--- src/rtl/sevenseg_scan_driver.sv ---
// ---------------------------------------------------------------------------
// sevenseg_scan_driver
//
// Multiplexed seven-segment display driver. It scans NUM_DIGITS hex digits,
// holding each one for REFRESH_DIV clock cycles. Each digit can be masked
// individually. New display values are committed only at frame boundaries,
// so a frame never shows a mix of old and new digits.
//
// Parameters:
//   NUM_DIGITS  - number of scanned digits (1..16)
//   REFRESH_DIV - Clk cycles each digit is held (>= 1)
//   ACTIVE_LOW  - 1: segment and enable outputs are active-low
//
// Ports:
//   Clk       in   system clock
//   Rst       in   synchronous active-high reset
//   Value     in   hex value; nibble k drives digit k
//   Load      in   capture Value for display from the next frame
//   DigitMask in   1 = digit k enabled (live, not latched)
//   out7      out  segments {a,b,c,d,e,f,g}
//   en_out    out  digit enables, one-hot active
//   ScanDone  out  one-cycle pulse after the last slot of each frame
//
// Optional build macro:
//   SEVENSEG_LEADING_ZERO_BLANK_EN - blank the digits above the most
//   significant nonzero nibble of the displayed value (digit 0 always shown).
// ---------------------------------------------------------------------------
module sevenseg_scan_driver #(
    parameter int NUM_DIGITS  = 8,
    parameter int REFRESH_DIV = 100000,
    parameter bit ACTIVE_LOW  = 1'b1
) (
    input  logic                    Clk,
    input  logic                    Rst,
    input  logic [4*NUM_DIGITS-1:0] Value,
    input  logic                    Load,
    input  logic [NUM_DIGITS-1:0]   DigitMask,
    output logic [6:0]              out7,
    output logic [NUM_DIGITS-1:0]   en_out,
    output logic                    ScanDone
);

    localparam int DIV_W = (REFRESH_DIV > 1) ? $clog2(REFRESH_DIV) : 1;
    localparam int IDX_W = (NUM_DIGITS > 1) ? $clog2(NUM_DIGITS) : 1;

    localparam logic [DIV_W-1:0] DIV_LAST = DIV_W'(REFRESH_DIV - 1);
    localparam logic [IDX_W-1:0] IDX_LAST = IDX_W'(NUM_DIGITS - 1);

    // Hex digit to active-high {a,b,c,d,e,f,g}.
    function automatic logic [6:0] seg_decode(input logic [3:0] nib);
        logic [6:0] seg;
        case (nib)
            4'h0: seg = 7'h7E;
            4'h1: seg = 7'h30;
            4'h2: seg = 7'h6D;
            4'h3: seg = 7'h79;
            4'h4: seg = 7'h33;
            4'h5: seg = 7'h5B;
            4'h6: seg = 7'h5F;
            4'h7: seg = 7'h70;
            4'h8: seg = 7'h7F;
            4'h9: seg = 7'h7B;
            4'hA: seg = 7'h77;
            4'hB: seg = 7'h1F;
            4'hC: seg = 7'h4E;
            4'hD: seg = 7'h3D;
            4'hE: seg = 7'h4F;
            default: seg = 7'h47;
        endcase
        return seg;
    endfunction

    // Map active-high segment pattern to the output polarity.
    function automatic logic [6:0] seg_polarity(input logic [6:0] seg);
        return ACTIVE_LOW ? ~seg : seg;
    endfunction

    // Map active-high enable vector to the output polarity.
    function automatic logic [NUM_DIGITS-1:0] en_polarity(input logic [NUM_DIGITS-1:0] en);
        return ACTIVE_LOW ? ~en : en;
    endfunction

    localparam logic [6:0]            SEG_OFF = ACTIVE_LOW ? 7'h7F : 7'h00;
    localparam logic [NUM_DIGITS-1:0] EN_OFF  = ACTIVE_LOW ? {NUM_DIGITS{1'b1}} : '0;

    // Scan state
    logic [DIV_W-1:0]          div_cnt;
    logic [IDX_W-1:0]          idx;
    logic [4*NUM_DIGITS-1:0]   pending;
    logic [4*NUM_DIGITS-1:0]   disp;

    // Registered outputs
    logic [6:0]                out7_p1;
    logic [NUM_DIGITS-1:0]     en_p1;
    logic                      done_p1;

    logic                      div_wrap;
    logic                      frame_end;
    logic [3:0]                sel_nib;
    logic                      sel_mask;
    logic [NUM_DIGITS-1:0]     sel_onehot;
    logic                      blank;
    logic                      show;

    assign div_wrap  = (div_cnt == DIV_LAST);
    assign frame_end = div_wrap && (idx == IDX_LAST);

    // Select the current digit's nibble, mask bit and enable position.
    // A compare loop keeps the selection in range for any NUM_DIGITS.
    always_comb begin
        sel_nib    = 4'h0;
        sel_mask   = 1'b0;
        sel_onehot = '0;
        for (int k = 0; k < NUM_DIGITS; k++) begin
            if (idx == IDX_W'(k)) begin
                sel_nib       = disp[4*k +: 4];
                sel_mask      = DigitMask[k];
                sel_onehot[k] = 1'b1;
            end
        end
    end

`ifdef SEVENSEG_LEADING_ZERO_BLANK_EN
    // Position of the most significant nonzero nibble of disp; stays 0 when
    // disp is zero so digit 0 is never blanked.
    logic [IDX_W-1:0] msd;

    always_comb begin
        msd = '0;
        for (int k = 0; k < NUM_DIGITS; k++) begin
            if (disp[4*k +: 4] != 4'h0) begin
                msd = IDX_W'(k);
            end
        end
    end

    assign blank = (idx > msd);
`else
    assign blank = 1'b0;
`endif

    assign show = sel_mask && !blank;

    // ---- stage p0 -> p1: scan counters, value commit, registered outputs ----
    always_ff @(posedge Clk) begin
        if (Rst) begin
            div_cnt <= '0;
            idx     <= '0;
            pending <= '0;
            disp    <= '0;
            out7_p1 <= SEG_OFF;
            en_p1   <= EN_OFF;
            done_p1 <= 1'b0;
        end else begin
            div_cnt <= div_wrap ? '0 : div_cnt + DIV_W'(1);

            if (div_wrap) begin
                idx <= (idx == IDX_LAST) ? '0 : idx + IDX_W'(1);
            end

            // A Load landing on the boundary goes straight to disp; pending
            // tracks it too so the following frame does not revert.
            if (Load) begin
                pending <= Value;
            end
            if (frame_end) begin
                disp <= Load ? Value : pending;
            end

            done_p1 <= frame_end;

            if (show) begin
                out7_p1 <= seg_polarity(seg_decode(sel_nib));
                en_p1   <= en_polarity(sel_onehot);
            end else begin
                out7_p1 <= SEG_OFF;
                en_p1   <= EN_OFF;
            end
        end
    end

    assign out7     = out7_p1;
    assign en_out   = en_p1;
    assign ScanDone = done_p1;

endmodule

--- config.mk ---
export PLATFORM = asap7
export DESIGN_NAME = sevenseg_scan_driver
export DESIGN_NICKNAME = d
export VERILOG_FILES = /design/src/rtl/sevenseg_scan_driver.sv
export SDC_FILE = /design/constraint.sdc
export NUM_CORES = 1
export LEC_CHECK = 0
export BUFFER_PORTS_ARGS = -buffer_cell BUFx4_ASAP7_75t_R
export CAP_MARGIN = 20
export CORE_ASPECT_RATIO = 0.7
export CORE_MARGIN = 1
export CORE_UTILIZATION = 55
export CORNER = WC
export CTS_CLUSTER_DIAMETER = 5
export DETAILED_ROUTE_END_ITERATION = 16
export PLACE_DENSITY = 0.77
export SLEW_MARGIN = 10
export SYNTH_ARGS = -nofsm -noshare
export SYNTH_HDL_FRONTEND = slang
export SYNTH_SLANG_ARGS = --single-unit
--- constraint.sdc ---
# times in ps, capacitances in fF
create_clock -name Clk -period 1000 [get_ports Clk]
set_clock_uncertainty 5 [all_clocks]
set_input_delay 200 -clock Clk [delete_from_list [all_inputs] [get_ports Clk]]
set_output_delay 200 -clock Clk [all_outputs]
set_load 10 [all_outputs]
==> results_dict.tcl, run 1 <==
set metrics [dict create \
    synth.cell_area_um2 64.74 \
    cts_root_buffer "BUFx4" \
    peakVddDrop_mv 0.8526 \
    rsz0062_at_grt "false" \
    worst_pin_slew_ps 265.5 \
    dpl.hpwl_um 783.7 \
    path_clk_slew_ps 41 \
    worst_setup_path_start_kind "register" \
    die_height_um 11.08 \
    crit_required_ps 1091 \
    vias_per_cell 6.978 \
    fmax_mhz 1585 \
    finalHoldViolCount 0 \
    setup-violations-final 0 \
    dp.cells 581 \
    cts_setup_buffers 0 \
    cts_buffers 9 \
    powerDensity_mw_per_mm2 2299 \
    cts.repair.resized 0 \
    grt_util_m4 0.02885 \
    status "complete, no violations" \
    htree_levels 3 \
    drtIter0Drc 67 \
    hp-class "register to register" \
    arrival_ps 722 \
    syn_area_per_cell_um2 0.1335 \
    cp-end-kind "register" \
    fin_util 0.6302 \
    rows 33 \
    final_common_cell "DFFHQNx1" \
    grt_usage 0.08151 \
    avgRoutedWirePerCell_um 1.774 \
    yosys_warnings 1 \
    synth_seq_cells 100 \
    min_period_over_period 0.6310 \
    finalWirelength_mm 1.059 \
    slew-limit-headroom 0.1704 \
    setup_tns_ps 0 \
    ios 59 \
    grt_max_degree 65 \
    clkSinkCount 100 \
    fin_crit_ps 631.0 \
    port_buffers 58 \
    fill_cells 590 \
    dpl_cell_area_um2 70.55 \
    vias 4166 \
    mostFrequentLayoutCells "DFFHQNx1 (100), BUFx4 (67), INVx1 (60)" \
    postSynthCellCount 485 \
    m2_usage 0.2031 \
    grt_pass1_wl_mm 1.796 \
    start_util 0.5630 \
    dieArea_um2 165.8 \
    max-cap-violations 0 \
    top_usage_layer "M2" \
    tritoncts "done" \
    report.final.slew_viol_count 0 \
    grt_overflow 0 \
    drc_errors 0 \
    finalNonFillerCells 597 \
    drive_gt1_frac 0.3126 \
    yosysUniqueCellTypes 32 \
    synth-seq-area-share 0.4505 \
    ant_nets 0 \
    nets 569 \
    gp_congestion 0.5384 \
    clkLatencyLatePin_ps 96 \
    cp_max_fo 17 \
    fin_area_um2 72.46 \
    ctsHoldBuffers 0 \
    first_global_vias 3903 \
    worstSetupPathType "register to register" \
    diodes 0 \
    synthesis.nets 528 \
    core_area_um2 115.0 \
    syn_to_final_growth_pct 11.94 \
    use_m3 0.1463 \
    die_x_um 14.97 \
    leakage_nw 908.4 \
    cts_buffer_depth 2 \
    drt-pass1-iter-count 3 \
]
## cells in the mapped netlist
library cell	instances	area [µm²]
OA21x2	4	0.4082
MAJx2	1	0.1312
DFFHQNx1	100	29.16
AOI22x1	35	5.103
XNOR2x2	2	0.3208
NOR2x1	4	0.3499
OA222x2	2	0.3499
INVx1	60	2.624
AO32x1	2	0.2333
OA22x2	1	0.1458
AO21x1	44	3.849
AOI211x1	2	0.3499
OR4x1	5	0.5103
OAI21x1	8	0.9331
XNOR2x1	1	0.1750
OR3x1	17	1.487
OA211x2	4	0.4666
OR5x1	4	0.4666
AO211x2	4	0.9331
BUFx2	30	2.187
AND4x1	5	0.5103
AOI21x1	2	0.2333
NAND3x1	1	0.1604
AO31x2	1	0.2333
AO221x1	3	0.4374
AO33x2	2	0.2916
NAND2x1	54	4.724
XOR2x2	3	0.4811
OR2x2	41	3.587
AND3x1	19	1.662
OA31x2	1	0.2187
AND2x2	23	2.012
## sequential cells by signal, summed over array words and instances (netlist names)
signal	cells
disp	32
ScanDone	1
out7	7
idx	3
en_out	8
div_cnt	17
pending	32
## routing by layer
layer / vias to the layer above / wire [µm]
M5: 0 / 28
M1: 1704 / -
M6: 0 / 0
M2: 2220 / 479
M4: 32 / 86
M7: - / 0
M3: 210 / 464
## path summary, 6_finish.rpt
kind / start / endpoint / slack [ps] / cells past startpoint
max: idx[1] / out7[5] / 369 / 6
min: disp[7] / disp[7] / 71 / 1
max reg2reg: idx[1] / out7[5] / 369 / 6
min reg2reg: disp[7] / disp[7] / 71 / 1
## worst max-delay path, cell delays in order (launching register included)
cell,delay [ps]
DFFHQNx1,176
INVx1,128
OR3x1,82
OA22x2,60
OA211x2,74
AO33x2,62
AO221x1,44
## final cells by class
| type | instances | area (µm²) | share of cell area |
|---|---|---|---|
| multi-input combinational | 295 | 30.78 | 0.4247 |
| tap | 66 | 1.925 | 0.02656 |
| clock buffer | 15 | 1.793 | 0.02475 |
| timing repair buffer | 60 | 6.065 | 0.08370 |
| clock inverter | 1 | 0.1166 | 0.001610 |
| inverter | 60 | 2.624 | 0.03622 |
| sequential | 100 | 29.16 | 0.4024 |
## logic make-up (layout without fill, tap and decap cells)
group                      count (synthesis)  count (layout)  share of synthesized area
AOI/OAI and AO/OA                        115             115                     0.2191
xor gates and xnor gates                   6               6                    0.01509
adders and majority gates                  1               1                   0.002027
buffers and inverters                     90             136                    0.07432
DFF                                      100             100                     0.4505
and+or+nand+nor                          173             173                     0.2390
## power by group
part	switching [W]	internal (W)
combinational	0.00000771	0.00000738
sequential	0.000000754	0.0000947
clock	0.0000290	0.0000261
total	0.0000375	0.000128
## through the flow
| step | total power (W) | worst slack (ps) | hold slack [ps] |
|---|---|---|---|
| floorplan | 0.0001107 | 479.5 | 68.23 |
| global placement | 0.0001153 | 394.9 | 70.91 |
| detailed placement | 0.0001155 | 381.7 | 71.59 |
| CTS | 0.0001672 | 376.3 | 71.47 |
| global route | 0.0001704 | 348.5 | 74.22 |
| finish | 0.0001666 | 369.0 | 71.25 |
Note: power is estimated with default switching activity, not from simulation.
==> inputs of run 2 (changes only) <==
--- a/config.mk
+++ b/config.mk
@@ -5,15 +5,16 @@
 export SDC_FILE = /design/constraint.sdc
 export NUM_CORES = 1
 export LEC_CHECK = 0
+export ABC_AREA = 1
 export BUFFER_PORTS_ARGS = -buffer_cell BUFx4_ASAP7_75t_R
 export CAP_MARGIN = 20
 export CORE_ASPECT_RATIO = 0.7
 export CORE_MARGIN = 1
-export CORE_UTILIZATION = 55
+export CORE_UTILIZATION = 53
 export CORNER = WC
 export CTS_CLUSTER_DIAMETER = 5
 export DETAILED_ROUTE_END_ITERATION = 16
-export PLACE_DENSITY = 0.77
+export PLACE_DENSITY = 0.78
 export SLEW_MARGIN = 10
 export SYNTH_ARGS = -nofsm -noshare
 export SYNTH_HDL_FRONTEND = slang
==> constraint.sdc (replaced) <==
# times in ps, capacitances in fF
create_clock -name Clk -period 513 [get_ports Clk]
set_clock_uncertainty 5 [all_clocks]
set_input_delay 102.6 -clock Clk [delete_from_list [all_inputs] [get_ports Clk]]
set_output_delay 102.6 -clock Clk [all_outputs]
set_load 10 [all_outputs]
==> results_dict.tcl, run 2 <==
set metrics [dict create \
    wl_m2_um 525 \
    cp_slowest_cell "DFFHQNx1" \
    clkSinkCount 100 \
    powerDensity_mw_per_mm2 4290 \
    cts_root_buffer "BUFx4" \
    setup_tns_ps 0 \
    fin_crit_ps 506.7 \
    min_to "ScanDone" \
    synth.cell_area_um2 70.66 \
    ctsHoldBuffers 0 \
    cp-end-kind "register" \
    drtIter0Drc 106 \
    die_height_um 11.66 \
    vias 4518 \
    synth_comb_area_leader "simple AND/OR/NAND/NOR gates" \
    p_clk_frac 0.374 \
    avgRoutedWirePerCell_um 1.667 \
    grt_usage 0.07918 \
    synthesis.nets 606 \
    p_seq_frac 0.540 \
    hp-class "input port to register" \
    top_layer "M6" \
    ys.flop_type "DFFHQNx1" \
    finalWirelength_mm 1.165 \
    synth-seq-area-share 0.4127 \
    report.final.slew_viol_count 0 \
    peakVddDrop_mv 1.648 \
    dr_wl_m3_um 489 \
    synth_top_cell_by_area "DFFHQNx1" \
    min_from "Rst" \
    max-cap-violations 0 \
    ant_nets 0 \
    synth_xor_area_frac 0.002270 \
    cts_buffer_depth 2 \
    sw_frac_of_total 0.2198 \
    fin_util 0.6190 \
    dpl.hpwl_um 887 \
    core_area_um2 130.1 \
    finalHoldViolCount 0 \
    worstSetupPathType "register to register" \
    worst_setup_path_start_kind "register" \
    vias_per_cell 6.464 \
    synth_top_cells_by_count "DFFHQNx1 (100), NOR2x1 (78), AND2x2 (68)" \
    grt_pass1_wl_mm 1.922 \
    r2r-end "out7[5]" \
    synth-simple-area-share 0.3638 \
    status "complete, no violations" \
    min_period_over_period 0.9878 \
    fmax_mhz 1973 \
    arrival_ps 577 \
    diodes 0 \
    die_x_um 15.80 \
    synth_most_common_cell "DFFHQNx1" \
    cp_max_fo 6 \
    postSynthCellCount 563 \
    mostFrequentLayoutCells "DFFHQNx1 (99), NOR2x1 (78), AND2x2 (68)" \
    grt_overflow 0 \
    ios 59 \
    clkLatencyLatePin_ps 97 \
    hold_depth 2 \
    first_global_vias 4225 \
    yosysUniqueCellTypes 33 \
    drt-pass1-iter-count 4 \
    synth_compound_area_frac 0.1416 \
    nets 667 \
    routed-wl-m4_um 118 \
    leakage_nw 1108 \
    final_common_cell "DFFHQNx1" \
    yosys_warnings 1 \
    crit_path_cell_trace "BUFx2 -> AND3x1 -> NAND2x1 -> AND4x1 -> NAND2x2 -> INVx2 -> NAND2x1 -> AND3x1 -> OR2x2" \
    cp_num_buf_inv 2 \
    p_total_w 0.0003456 \
    syn_area_per_cell_um2 0.1255 \
    syn_to_final_growth_pct 14.01 \
    reg2reg_from "idx[2]" \
    synth_fa_ha_area_frac 0 \
    synth.area.top_cells "DFFHQNx1 (41%), NOR2x1 (9.7%), AND2x2 (8.4%), OA21x2 (5.5%), AO21x1 (5.1%)" \
    slew-limit-headroom 0.4562 \
    crit_required_ps 584 \
    rows 35 \
    cts_buffers 9 \
    top_regs "disp: 32 flops, pending: 32 flops, div_cnt: 17 flops" \
    setup-violations-final 0 \
    path_clk_slew_ps 43 \
    synth_seq_cells 100 \
    dieArea_um2 184.2 \
    drc_errors 0 \
    worst_pin_slew_ps 174.0 \
    ff2ff_path_depth 9 \
    htree_levels 3 \
    r2r_slack_ps 6 \
    p_switching_w 0.00007595 \
    internal_power_w 0.0002685 \
    hold-worst-slack_ps 29.69 \
    start_util 0.5430 \
    port_buffers 58 \
    cpPeakStageDelay_ps 118 \
    fill_cells 672 \
    drive_gt1_frac 0.3625 \
    tritoncts "done" \
    crit_family "simple AND/OR/NAND/NOR gates" \
    gp_congestion 0.5598 \
    grt_max_degree 41 \
    pwr-share-comb 0.086 \
    async_reset_ff_frac 0 \
    yosys.area.top_type_share 0.4127 \
]
run 2: worst max path at each step:
| stage | startpoint | to | slack (ps) | cells after the start |
|---|---|---|---|---|
| detailed placement | idx[0] | en_out[4] | 14 | 9 |
| CTS | idx[0] | out7[6] | 3 | 10 |
| global placement | idx[0] | out7[5] | 20 | 9 |
| global route | idx[2] | out7[1] | -6 | 10 |
| floorplan | idx[0] | out7[1] | 57 | 10 |
| finish | idx[2] | out7[5] | 6 | 9 |
run 2: through the flow:
stage	instances	cell area (µm²)	setup WS, ps
finish	699	80.55	6.280
global route	699	80.55	-5.761
CTS	695	80.12	3.319
detailed placement	679	77.70	13.52
global placement	679	77.70	19.80
floorplan	563	70.65	57.48
run 2: repair_timing:
| item | CTS | global route |
|---|---|---|
| setup endpoints to repair | 0 | 14 |
| gates resized for setup | 0 | 6 |
| setup buffers | 0 | 4 |
run 2: power by group through the flow:
| stage | Clock (W) | Sequential (W) | Combinational (W) |
|---|---|---|---|
| final | 0.000129 | 0.000187 | 0.0000297 |
| after global routing | 0.000136 | 0.000187 | 0.0000313 |
| after CTS | 0.000130 | 0.000187 | 0.0000300 |
| after detailed placement | 0 | 0.000194 | 0.0000299 |
| after global placement | 0 | 0.000194 | 0.0000298 |
| after floorplan | 0 | 0.000194 | 0.0000203 |
run 2: logic make-up (layout without fill, tap and decap cells):
family | count (synthesis) | in the layout
AO/OA/AOI/OAI | 100 | 100
XOR/XNOR | 1 | 1
buffers and inverters | 96 | 162
flip-flops | 100 | 100
AND/OR/NAND/NOR | 266 | 266
run 2: cell type report:
cell class	instances	area (µm²)	area share
multi-input combinational	367	35.90	0.4456
sequential	100	29.17	0.3622
timing repair buffer	79	7.786	0.09665
inverter	67	3.237	0.04018
clock buffer	14	2.231	0.02769
tap	70	2.041	0.02534
clock inverter	2	0.1895	0.002353
run 2: layer usage:
metal | vias to the layer above | track usage
M5 | 2 | 0.01646
M7 | - | 0
M1 | 1918 | -
M3 | 203 | 0.1361
M6 | 0 | 0
M2 | 2367 | 0.2061
M4 | 28 | 0.03176
==> inputs of run 3 (changes only) <==
--- a/config.mk
+++ b/config.mk
@@ -14,7 +14,7 @@
 export CORNER = WC
 export CTS_CLUSTER_DIAMETER = 5
 export DETAILED_ROUTE_END_ITERATION = 16
-export PLACE_DENSITY = 0.78
+export PLACE_DENSITY = 0.86
 export SLEW_MARGIN = 10
 export SYNTH_ARGS = -nofsm -noshare
 export SYNTH_HDL_FRONTEND = slang
==> results_dict.tcl, run 3 (synthesized netlist as in run 2, its figures left out) <==
set metrics [dict create \
    status "complete, no violations" \
    p_total_w 0.0003296 \
    gp_congestion 0.5578 \
    min_period_over_period 0.9867 \
    worstSetupPathType "register to register" \
    hp-class "input port to register" \
    mostFrequentLayoutCells "DFFHQNx1 (98), NOR2x1 (78), AND2x2 (68)" \
    setup-violations-final 0 \
    hold-worst-slack_ps 26.26 \
    arrival_ps 578 \
    slew-limit-headroom 0.2691 \
    seq_area_um2 29.19 \
    cts_buffer_depth 2 \
    dieArea_um2 184.2 \
    htree_levels 3 \
    grt_pass1_wl_mm 1.953 \
    drtIter0Drc 130 \
    use_m3 0.1476 \
    cts_root_buffer "BUFx4" \
    top_usage_layer "M2" \
    cts_buffers 9 \
    worst_setup_path_start_kind "register" \
    cpPeakStageDelay_ps 126 \
    dpl.hpwl_um 895 \
    avgRoutedWirePerCell_um 1.704 \
    clkSinkCount 100 \
    multiInputGateArea_um2 35.90 \
    fin_crit_ps 506.2 \
    final_common_cell "DFFHQNx1" \
    die_x_um 15.80 \
    drt-pass1-iter-count 4 \
    finalHoldViolCount 0 \
    crit_path_cell_trace "BUFx3 -> BUFx2 -> OR4x1 -> AND4x1 -> NAND2x2 -> INVx2 -> NAND2x1 -> AND3x1 -> OR2x2" \
    worst_pin_slew_ps 233.9 \
    top_regs "disp: 32 flops, pending: 32 flops, div_cnt: 17 flops" \
    powerDensity_mw_per_mm2 4127 \
    finalWirelength_mm 1.186 \
    first_global_vias 4295 \
    cp-end-kind "register" \
    syn_to_final_growth_pct 13.04 \
    report.final.slew_viol_count 0 \
    hold_depth 2 \
    rows 35 \
    fin_util 0.6138 \
    diodes 0 \
    nets 664 \
    clkLatencyLatePin_ps 97 \
    start_util 0.5430 \
    leakage_nw 1093 \
    tritoncts "done" \
    vias_per_cell 6.506 \
    drc_errors 0 \
    path_clk_slew_ps 45 \
    vias 4528 \
    grt_overflow 0 \
    core_area_um2 130.1 \
    ff2ff_path_depth 9 \
    die_height_um 11.66 \
    cp_slowest_cell "DFFHQNx2" \
    ctsHoldBuffers 0 \
    ios 59 \
    fill_cells 647 \
    drive_gt1_frac 0.3610 \
    ant_nets 0 \
    max-cap-violations 0 \
    crit_required_ps 585 \
    fmax_mhz 1976 \
    m2_usage 0.2022 \
    cp_max_fo 5 \
    port_buffers 58 \
    peakVddDrop_mv 1.838 \
    grt_max_degree 47 \
    grt_usage 0.08075 \
    grt_util_m4 0.02895 \
]
-- run 3: final timing paths --
kind / startpoint / end / slack [ps]
min reg2reg: div_cnt[2] / div_cnt[2] / 93
min: Rst / ScanDone / 26
max: idx[1] / out7[5] / 7
max reg2reg: idx[1] / out7[5] / 7
-- run 3: power by group --
part	internal (W)	switching (W)	leakage [nW]
Sequential	0.000184	0.00000190	272
Combinational	0.0000149	0.0000141	783
Clock	0.0000513	0.0000620	37.1
-- run 3: cell type report --
| cell class | count | share of cell area |
|---|---|---|
| tap | 70 | 0.02556 |
| sequential | 100 | 0.3655 |
| timing repair buffer | 76 | 0.09346 |
| clock buffer | 11 | 0.01953 |
| multi-input combinational | 367 | 0.4494 |
| clock inverter | 5 | 0.006024 |
| inverter | 67 | 0.04053 |
-- run 3: timing repair --
| action | CTS | global route |
|---|---|---|
| setup buffers | 0 | 3 |
| endpoints found under the hold margin | 0 | 0 |
| gates resized for setup | 1 | 5 |
| setup endpoints to repair | 1 | 14 |
-- run 3: per-stage QoR --
stage | TNS [ps] | setup WS (ps) | std cells | cell area, µm²
6_report | 0 | 6.831 | 696 | 79.87
5_1_grt | -2.332 | -2.332 | 696 | 79.87
3_3_place_gp | 0 | 18.26 | 677 | 77.49
4_1_cts | 0 | 0.9366 | 693 | 79.55
3_5_place_dp | 0 | 7.164 | 677 | 77.49
2_1_floorplan | 0 | 57.48 | 563 | 70.65
-- run 3: metal layers --
layer	wire [µm]	vias up	part of all wire
M5	26	0	0.022
M7	0	-	0
M1	-	1912	-
M6	0	0	0
M3	535	226	0.45
M4	115	33	0.097
M2	509	2357	0.43
-- run 3: worst max-delay path: cells and delay by family (launching register included) --
kind	cells	cell delay (ps)
simple gates	6	241
flops	1	126
buf+inv	3	112
